<file path="config.mk">
export PLATFORM = asap7
export DESIGN_NAME = instr_fetch_ctrl
export DESIGN_NICKNAME = d
export VERILOG_FILES = /design/src/rtl/instr_fetch_ctrl.sv
export SDC_FILE = /design/constraint.sdc
export NUM_CORES = 1
export LEC_CHECK = 0
export BUFFER_PORTS_ARGS = -buffer_cell BUFx2_ASAP7_75t_R
export CAP_MARGIN = 20
export CORE_ASPECT_RATIO = 0.75
export CORE_MARGIN = 3
export CORE_UTILIZATION = 40
export CORNER = BC
export DETAILED_ROUTE_END_ITERATION = 10
export GPL_TIMING_DRIVEN = 1
export HOLD_SLACK_MARGIN = 5.0
export PLACE_DENSITY = 0.66
export SLEW_MARGIN = 20
export SYNTH_ARGS = -nofsm -noshare
export SYNTH_HDL_FRONTEND = slang
export SYNTH_SLANG_ARGS = --single-unit
</file>
<file path="constraint.sdc">
# times in ps, capacitances in fF
create_clock -name Clk -period 400 [get_ports Clk]
set_input_delay 60 -clock Clk [delete_from_list [all_inputs] [get_ports Clk]]
set_output_delay 60 -clock Clk [all_outputs]
set_load 2 [all_outputs]
</file>
<file path="src/rtl/instr_fetch_ctrl.sv">
// Instruction fetch sequencer: owns the PC, drives the instruction memory address and
// registers each fetched word into a valid/ready output stage. Optional FETCH_PERF_EN adds perf counters.
module instr_fetch_ctrl #(
  parameter logic [31:0] RESET_PC   = 32'h0000_0000,
  parameter int unsigned IMEM_WORDS = 32
) (
  input  logic        Clk,
  input  logic        Rst,
  output logic [31:0] IMem_Address,
  input  logic [31:0] IMem_Instruction,
  input  logic        Stall,
  input  logic        Redirect_Valid,
  input  logic [31:0] Redirect_Target,
  input  logic        IF_Ready,
  output logic        IF_Valid,
  output logic [31:0] IF_Instruction,
  output logic [31:0] IF_PC,
  output logic [31:0] IF_PCPlus4,
  output logic        Done,
  output logic        Fault
`ifdef FETCH_PERF_EN
  ,
  output logic [31:0] Fetch_Count,
  output logic [31:0] Stall_Count
`endif
);

  typedef enum logic [1:0] {
    RUN   = 2'd0,
    HALT  = 2'd1,
    FAULT = 2'd2
  } state_t;

  localparam logic [29:0] LIMIT_WORD = 30'(IMEM_WORDS);

  function automatic logic [31:0] next_word(input logic [31:0] addr);
    return addr + 32'd4;
  endfunction

  state_t      state;
  logic [31:0] pc_p0;
  logic [31:0] instr_p1;
  logic [31:0] pc_p1;
  logic [31:0] pcp4_p1;
  logic        vld_p1;
  logic        done_r;
  logic        fault_r;

  logic        xfer;
  logic        blocked;
  logic        misaligned;
  logic        end_of_mem;

  assign xfer       = vld_p1 & IF_Ready;
  assign blocked    = vld_p1 & ~IF_Ready;
  assign misaligned = (Redirect_Target[1:0] != 2'b00);
  assign end_of_mem = (pc_p0[31:2] >= LIMIT_WORD);

  always_ff @(posedge Clk) begin
    if (!Rst) begin
      state    <= RUN;
      pc_p0    <= RESET_PC;
      instr_p1 <= 32'd0;
      pc_p1    <= 32'd0;
      pcp4_p1  <= 32'd0;
      vld_p1   <= 1'b0;
      done_r   <= 1'b0;
      fault_r  <= 1'b0;
    end else begin
      case (state)
        RUN: begin
          if (Redirect_Valid && misaligned) begin
            state   <= FAULT;
            vld_p1  <= 1'b0;
            fault_r <= 1'b1;
          end else if (Redirect_Valid) begin
            // Redirect overrides a stall and flushes the wrong-path word
            pc_p0  <= Redirect_Target;
            vld_p1 <= 1'b0;
          end else if (!(Stall || blocked)) begin
            // Not blocked here, so any word still held is being accepted this cycle
            if (end_of_mem) begin
              state  <= HALT;
              vld_p1 <= 1'b0;
              done_r <= 1'b1;
            end else begin
              // stage p0 -> p1: capture memory word with its address
              instr_p1 <= IMem_Instruction;
              pc_p1    <= pc_p0;
              pcp4_p1  <= next_word(pc_p0);
              vld_p1   <= 1'b1;
              pc_p0    <= next_word(pc_p0);
            end
          end
        end
        HALT: begin
          if (Redirect_Valid && misaligned) begin
            state   <= FAULT;
            done_r  <= 1'b0;
            fault_r <= 1'b1;
          end else if (Redirect_Valid) begin
            state  <= RUN;
            pc_p0  <= Redirect_Target;
            done_r <= 1'b0;
          end
        end
        FAULT: begin
          vld_p1 <= 1'b0;
        end
        default: begin
          state   <= FAULT;
          vld_p1  <= 1'b0;
          done_r  <= 1'b0;
          fault_r <= 1'b1;
        end
      endcase
    end
  end

`ifdef FETCH_PERF_EN
  logic [31:0] fetch_cnt;
  logic [31:0] stall_cnt;

  always_ff @(posedge Clk) begin
    if (!Rst) begin
      fetch_cnt <= 32'd0;
      stall_cnt <= 32'd0;
    end else begin
      if (xfer) fetch_cnt <= fetch_cnt + 32'd1;
      if ((state == RUN) && (Stall || blocked)) stall_cnt <= stall_cnt + 32'd1;
    end
  end

  assign Fetch_Count = fetch_cnt;
  assign Stall_Count = stall_cnt;
`endif

  assign IMem_Address   = pc_p0;
  assign IF_Valid       = vld_p1;
  assign IF_Instruction = instr_p1;
  assign IF_PC          = pc_p1;
  assign IF_PCPlus4     = pcp4_p1;
  assign Done           = done_r;
  assign Fault          = fault_r;

endmodule

</file>
## Word level (Yosys, flattened, before mapping)

Cells that the tools add are included.

| storage, ports and cells | value |
|---|---|
| output and inout port bits | 131 |
| flip-flop bits (word level) | 133 |
| word-level logic and storage cells | 74 |
| bits of input ports | 69 |

| cells by class | value |
|---|---|
| reductions and logical operators | 12 |
| $lt $le $gt $ge | 1 |
| equal/unequal tests | 16 |
| bitwise operators | 8 |
| add/sub/neg operators | 1 |
| multiplexer cells | 28 |

Operators by type and width:

| cell | count |
|---|---|
| $mux W32 | 6 |
| $pmux W32 S2 | 1 |
| $add A32 B3 Y32 const B | 1 |
| $ge A30 B6 Y1 const B | 1 |
| $ne A3 B3 Y1 const B | 6 |
| $mux W2 | 6 |
| $ne A2 B2 Y1 const B | 6 |
| $reduce_and A6 Y1 | 2 |
| $mux W1 | 11 |
| $reduce_and A5 Y1 | 2 |
| $not A1 Y1 | 7 |
| $pmux W2 S3 | 1 |
| $ne A4 B4 Y1 const B | 1 |
| $pmux W1 S2 | 2 |
| $reduce_and A2 Y1 | 2 |
| $reduce_bool A2 Y1 | 2 |
| $pmux W1 S3 | 1 |
| $eq A2 B1 Y1 const B | 1 |
| $eq A2 B2 Y1 const B | 1 |
| $logic_not A2 Y1 | 1 |
| $ne A2 B1 Y1 const B | 1 |
| $reduce_or A2 Y1 | 1 |
| $and A1 B1 Y1 | 1 |
| $logic_and A1 B1 Y1 | 1 |
| $logic_or A1 B1 Y1 | 1 |

## Logic depth before layout (Yosys ltp)

Gate-level depths: netlist of the first run.

| logic depth | value |
|---|---|
| depth in word-level cells | 7 |
| depth in mapped cells | 8 |
| mapped depth without buffers | 5 |

## Least setup slack after synthesis of the first run

Ideal clock, no wire load.

| timing path | value |
|---|---|
| kind | input -> register |
| start point | input port IF_Ready |
| end point | register pc_p1[0], in the netlist IF_PC[0] |
| arrival time | 210.2 ps |
| library setup time | 15.2 ps |
| path slack | 174.6 ps |
| stages | 8 |
| path through | NOR2x1 -> OR5x1 -> OR5x1 -> BUFx6f -> BUFx12f -> BUFx6f -> NAND2x1 -> OA211x2 |

| on the way | value |
|---|---|
| cells in the longest elaborated chain, start to end | 5 |

Ends and longest elaborated chain:

| element | line | RTL |
|---|---|---|
| start: declaration | 14 | `input logic IF_Ready,` |
| $not A1 Y1 | 55 | `assign blocked = vld_p1 & ~IF_Ready;` |
| $and A1 B1 Y1 | 55 |  |
| $logic_or A1 B1 Y1 | 80 | `end else if (!(Stall \|\| blocked)) begin` |
| $not A1 Y1 (no line) | -- |  |
| $reduce_and A5 Y1 (no line) | -- |  |
| end signal: assignment | 89 | `pc_p1 <= pc_p0;` |
| end: declaration | 43 | `logic [31:0] pc_p1;` |

No other way between the ends.
A chain may end at the register's enable or synchronous reset.

## Worst setup path after layout of the first run

| timing path | value |
|---|---|
| start point | register state[0] |
| end point | register pc_p1[6], in the netlist IF_PC[6] |

| on the way | value |
|---|---|
| cells in the longest elaborated chain, start to end | 2 |

Ends and longest elaborated chain:

| element | line | RTL |
|---|---|---|
| start: declaration | 40 | `state_t state;` |
| start signal: assignment | 61 | `state <= RUN;` |
| start signal: assignment | 73 | `state <= FAULT;` |
| start signal: assignment | 83 | `state <= HALT;` |
| $logic_not A2 Y1 | 70 | `case (state)` |
| $reduce_and A5 Y1 (no line) | -- |  |

No other way between the ends.

==> impl_metrics.json, run 1 <==
{
  "status": "finished clean",
  "multiInputGateArea_um2": 29.2,
  "required_ps": 451,
  "ff2ff_path_depth": 6,
  "grt_pass1_vias": 5511,
  "drtIter0Drc": 139,
  "yosys-top-cells-count": "132 x INVx1, 131 x DFFHQNx1, 79 x AND3x1",
  "die_h_um": 18.0,
  "start_util_pct": 41.6,
  "cts_buffer_depth": 2,
  "cap_violations": 0,
  "hold_path_class": "in2reg",
  "tightest_slew_ps": 176,
  "ys_async_sr_fraction_pct": 0,
  "syn_to_final_growth_pct": 26.8,
  "cts_tree": "built",
  "overflow": 0,
  "crit_arrival_ps": 330,
  "setup.worst_path.start_class": "flop",
  "skew_ps": 4.29,
  "die-width_um": 22.0,
  "netlist_area_um2": 77.3,
  "regToRegEndpoint": "IF_PC[6]$_SDFFE_PN0P_",
  "min_from": "IMem_Instruction[14]",
  "cts_setup_buffers": 0,
  "syn_nets": 679,
  "end_kind": "flop",
  "power_frac_clock_pct": 46.2,
  "p_per_area_mw_per_mm2": 14700,
  "coreArea_um2": 186,
  "h-tree-depth": 4,
  "postCtsResizedCells": 0,
  "crit_fanout": 89,
  "synth_area_leaders": "DFFHQNx1 49%, AND3x1 8.9%, INVx1 7.5%, OA211x2 7.2%, NAND2x1 5.7%",
  "dieArea_um2": 398,
  "ys_seq_area_share_pct": 49.4,
  "first_pass_iters": 4,
  "vias_per_cell": 6.59,
  "pin_count": 200,
  "switchingPower_uw": 358,
  "setup_violations": 0,
  "numCtsBuffers": 17,
  "yosys_register_bits": 131,
  "wire_per_inst_um": 2.40,
  "ctsHoldBuffers": 0,
  "grt_pass1_wl_um": 3110,
  "nets": 856,
  "drive_gt1_share_pct": 39.9,
  "gp_congestion": 0.528,
  "clkLatencyLatePin_ps": 62,
  "p_sw_share_pct": 24.9,
  "grt_max_degree": 90,
  "p_leak_uw": 0.0646,
  "drt_wl_total_um": 2130,
  "antenna_left": 0,
  "register_area_um2": 38.2,
  "hold_viol": 0,
  "rows": 43,
  "fin_crit_sh_pct": 69.8,
  "critPathKind": "reg2reg",
  "drc": 0,
  "rsz0062_at_grt": "false",
  "final.setup.tns_ps": 0,
  "portBuffers": 199,
  "post-dp-hpwl_um": 1660,
  "holdPathStages": 2,
  "internal-power_uw": 1080,
  "synth.most_common_cell": "INVx1",
  "yosysWarningCount": 1,
  "syn_avg_cell_area_um2": 0.127,
  "drv_slew": 0,
  "yosysTopAreaCellShare_pct": 49.4,
  "reg2reg_from": "state[0]$_SDFFE_PN0P_",
  "regToRegSetupSlack_ps": 121,
  "clk_pin_slew_ps": 12,
  "num_antenna_cells": 0,
  "yosysUniqueCellTypes": 30,
  "period_needed_ps": 279,
  "syn_inst": 610,
  "fillerInstances": 956,
  "clockRootBuffer": "BUFx4",
  "fmax_mhz": 3580,
  "yosysTopAreaCell": "DFFHQNx1",
  "hold_slack_ps": 18.6,
  "num_vias": 5843,
  "holdPathEnd": "IF_Instruction[14]$_SDFFE_PN0P_",
  "ys.flop_type": "DFFHQNx1",
  "ir_drop_mv": 6.55,
  "cts_sinks": 131,
  "combPwrFrac_pct": 14.7,
  "relSlewSlack_pct": 45.0,
  "grt.total_usage_pct": 6.26,
  "p_seq_share_pct": 39.1
}
-- worst max path at each step --
| stage | from | endpoint | slack (ps) | cells past startpoint |
|---|---|---|---|---|
| finish | state[0]$_SDFFE_PN0P_ | IF_PC[6]$_SDFFE_PN0P_ | 121 | 6 |
| global route | state[0]$_SDFFE_PN0P_ | IMem_Address[9]$_SDFFE_PN0P_ | 119 | 6 |
| CTS | state[0]$_SDFFE_PN0P_ | IMem_Address[9]$_SDFFE_PN0P_ | 134 | 6 |
| detailed placement | IF_Ready | IMem_Address[9]$_SDFFE_PN0P_ | 111 | 7 |
| global placement | IF_Ready | IMem_Address[9]$_SDFFE_PN0P_ | 114 | 7 |
| floorplan | IF_Ready | IF_PC[0]$_SDFFE_PN0P_ | 175 | 8 |
-- worst max-delay path, cell delays in order, from the launching register on --
cell	delay, ps
DFFHQNx1	51
INVx1	18
OR5x1	29
OR5x2	46
BUFx6f	24
NAND2x1	25
OA211x2	23
-- placed cells by master, fill, tap and decap left out, drive strengths merged --
master,n
OAI22,2
OR4,4
DFFHQN,131
OA21,11
AOI22,2
INV,138
AND5,2
OA211,48
OR3,3
AO221,1
AND2,12
AND4,30
AO21,30
BUF,231
NAND2,51
OA22,1
NOR2,7
AOI21,1
AND3,79
XNOR2,3
CKINVDC,2
AO22,2
XOR2,1
OR5,2
OR2,2
AO32,4
-- power by group through the flow --
stage,Combinational (uW),Sequential (uW),Clock [uW]
after floorplan,163,574,0
after global placement,209,578,0
after detailed placement,211,578,0
after CTS,212,563,670
after global routing,222,564,686
final,211,562,664
-- registers in the layout (all words and copies together) (netlist names) --
signal	cells
IF_Instruction	32
IMem_Address	32
IF_Valid	1
IF_PC	32
state	2
Fault	1
IF_PCPlus4	30
Done	1
-- per-layer routing --
layer / routed length [um] / track usage, %
M2: 705 / 11.2
M3: 867 / 10.9
M5: 225 / 4.07
M4: 329 / 5.12
M6: 0 / 0
M7: 0 / 0
-- through the flow --
step           std cells  setup WS, ps  total power (uW)  cell area (um2)  util [%]
2_1_floorplan        610           175               737             77.3         -
3_3_place_gp         854           114               787             91.0      49.0
3_5_place_dp         854           111               789             91.0      49.0
4_1_cts              886           134              1440             98.0      52.8
5_1_grt              886           119              1470             98.0      52.8
6_report             886           121              1440             98.0      52.8
-- cell type report --
cell class | instances | area share, %
clock inverter | 7 | 1.19
tap | 86 | 2.56
multi-input combinational | 298 | 29.8
clock buffer | 25 | 6.01
sequential | 131 | 39.0
inverter | 133 | 5.95
timing repair buffer | 206 | 15.5
-- cell families after synthesis --
family / share of synthesized area [%]
AND/OR/NAND/NOR: 22.6
buffers and inverters: 12.8
flip-flops: 49.4
AO/OA/AOI/OAI: 14.3
XOR/XNOR: 0.830
Note: power is estimated with default switching activity, not from simulation.
==> inputs of run 2 (changes only) <==
- ABC_AREA: not set -> 1
- PLACE_DENSITY: 0.66 -> 0.67
- clock period: 400 -> 230 ps (I/O delays scaled with it)
==> run 2 against run 1 <==
Total power rose by 60%; sequential cell count unchanged; cell count grew 27%; utilization grew 1.2 points; routed wire length is 8.8% higher; first-iteration DRC count shrank 29%; fmax grew 30%; critical path type unchanged; highest routed layer unchanged.
==> impl_metrics.json, run 2 <==
{
  "drt_wl_total_um": 2320,
  "end_kind": "flop",
  "syn_inst": 728,
  "syn_nets": 797,
  "yosysUniqueCellTypes": 26,
  "critPathKind": "reg2reg",
  "numCtsBuffers": 17,
  "dieArea_um2": 443,
  "first_pass_iters": 4,
  "grt_pass1_vias": 6307,
  "grt_pass1_wl_um": 3480,
  "gp_congestion": 0.547,
  "internal-power_uw": 1660,
  "clkLatencyLatePin_ps": 62,
  "rsz0062_at_grt": "false",
  "coreArea_um2": 219,
  "synth_area_leaders": "DFFHQNx1 42%, OAI21x1 9.4%, NOR2x1 8.5%, AND2x2 6.7%, INVx1 6.6%",
  "start_util_pct": 41.1,
  "yosysTopAreaCellShare_pct": 42.4,
  "p_leak_uw": 0.0756,
  "drc": 0,
  "drtIter0Drc": 99,
  "pin_count": 200,
  "cap_violations": 0,
  "tightest_slew_ps": 68.0,
  "vias_per_cell": 5.85,
  "cts_buffer_depth": 2,
  "crit_fanout": 22,
  "clk_pin_slew_ps": 12,
  "yosysTopAreaCell": "DFFHQNx1",
  "syn_to_final_growth_pct": 31.4,
  "setup_violations": 0,
  "hold_viol": 0,
  "combPwrFrac_pct": 16.4,
  "p_per_area_mw_per_mm2": 19400,
  "yosys-top-cells-count": "137 x INVx1, 131 x DFFHQNx1, 88 x NOR2x1",
  "wire_per_inst_um": 2.06,
  "antenna_left": 0,
  "fillerInstances": 1143,
  "switchingPower_uw": 638,
  "netlist_area_um2": 90.2,
  "hold_slack_ps": 8.29,
  "ir_drop_mv": 7.76,
  "yosysWarningCount": 1,
  "required_ps": 282,
  "grt_max_degree": 44,
  "cts_sinks": 131,
  "clockRootBuffer": "BUFx4",
  "drive_gt1_share_pct": 43.8,
  "hold_path_class": "in2reg",
  "cts_setup_buffers": 0,
  "relSlewSlack_pct": 78.7,
  "die-width_um": 23.3,
  "syn_avg_cell_area_um2": 0.124,
  "ys.flop_type": "DFFHQNx1",
  "yosys_register_bits": 131,
  "overflow": 0,
  "final_cell_mix": "287 x BUFx2, 137 x INVx1, 131 x DFFHQNx1",
  "cts_tree": "built",
  "ys_seq_area_share_pct": 42.4,
  "grt.total_usage_pct": 6.33,
  "portBuffers": 199,
  "die_h_um": 19.0,
  "skew_ps": 3.89,
  "layout_commonest_cell": "BUFx2",
  "status": "finished clean",
  "num_antenna_cells": 0,
  "period_needed_ps": 215,
  "setup.worst_path.start_class": "flop",
  "h-tree-depth": 4,
  "post-dp-hpwl_um": 1840,
  "drv_slew": 0,
  "final.setup.tns_ps": 0,
  "p_sw_share_pct": 27.8,
  "fin_crit_sh_pct": 93.5,
  "crit_arrival_ps": 267,
  "fmax_mhz": 4650,
  "power_frac_clock_pct": 43.6,
  "rows": 47,
  "synth.most_common_cell": "INVx1",
  "num_vias": 6559,
  "ys_async_sr_fraction_pct": 0,
  "nets": 1085,
  "p_seq_share_pct": 40.0
}
[run 2: cell count changes after synthesis, moves of 7 or more]
cell / before / now
AND3x1: 79 / 52
NOR2x1: 7 / 88
AO21x1: 30 / 8
BUFx3: 16 / 7
OA21x2: 11 / 4
NAND3x1: 0 / 11
AOI21x1: 1 / 23
AND4x1: 30 / 0
OAI21x1: 0 / 73
NOR2x2: 0 / 16
AND2x2: 12 / 69
OA211x2: 48 / 0
[run 2: stage by stage]
stage / total power, uW / cell area [um2] / util [%] / setup slack, ps / cells
global placement: 1290 / 106 / 48.3 / 20.5 / 1002
detailed placement: 1290 / 106 / 48.3 / 16.2 / 1002
floorplan: 1210 / 90.2 / - / 20.5 / 728
CTS: 2310 / 119 / 54.0 / 21.0 / 1122
global route: 2360 / 119 / 54.0 / 7.99 / 1122
finish: 2300 / 119 / 54.0 / 15.1 / 1122
[run 2: metal layers]
metal / global-route usage [%] / vias to the layer above / share of wire (%) / routed length (um)
M7: 0 / - / 0 / 0
M6: 0 / 0 / 0 / 0
M5: 2.43 / 0 / 6.0 / 139
M4: 5.43 / 107 / 16 / 372
M3: 10.2 / 330 / 39 / 906
M2: 13.4 / 3343 / 39 / 897
M1: - / 2779 / - / -
[run 2: cell type report]
cell class	count	area [um2]	share of cell area, %
Clock buffer	21	4.59	3.88
Clock inverter	10	1.44	1.22
Inverter	142	6.34	5.35
Multi-Input combinational cell	412	41.7	35.2
Sequential cell	131	38.2	32.2
Tap cell	94	2.74	2.31
Timing Repair Buffer	312	23.5	19.8
[run 2: worst paths after layout]
check | start | end | slack, ps | cells after the start
hold / removal | Redirect_Target[9] | IMem_Address[9]$_SDFFE_PN0P_ | 8 | 5
hold reg to reg | IF_PCPlus4[14]$_SDFFE_PN0P_ | IF_PCPlus4[14]$_SDFFE_PN0P_ | 42 | 2
setup / recovery | state[0]$_SDFFE_PN0P_ | IMem_Address[28]$_SDFFE_PN0P_ | 15 | 8
setup reg to reg | state[0]$_SDFFE_PN0P_ | IMem_Address[28]$_SDFFE_PN0P_ | 15 | 8
[run 2: critical path, stage by stage, from the launching register on]
cell	delay, ps
DFFHQNx1	49
INVx1	17
AO21x2	25
NOR2x2	23
INVx6	15
AOI21x1	15
BUFx6f	22
OAI21x1	15
NOR2x2	8
[run 2: logic make-up after synthesis]
logic type	synth area share, %
AOI/OAI and AO/OA	13.8
xor gates and xnor gates	1.25
buffers and inverters	11.4
DFF	42.4
and+or+nand+nor	31.3
[run 2: power by group through the flow]
stage	Combinational [uW]	Clock (uW)	Sequential (uW)
3_5_place_dp	346	0	946
3_3_place_gp	345	0	945
4_1_cts	380	1010	919
6_report	376	1000	919
2_1_floorplan	273	0	941
5_1_grt	396	1040	920
[run 2: what timing repair did]
action | 4_1_cts | 5_1_grt
hold buffers | 89 | 0
gates resized for setup | 0 | 0
endpoints found under the hold margin | 61 | 0
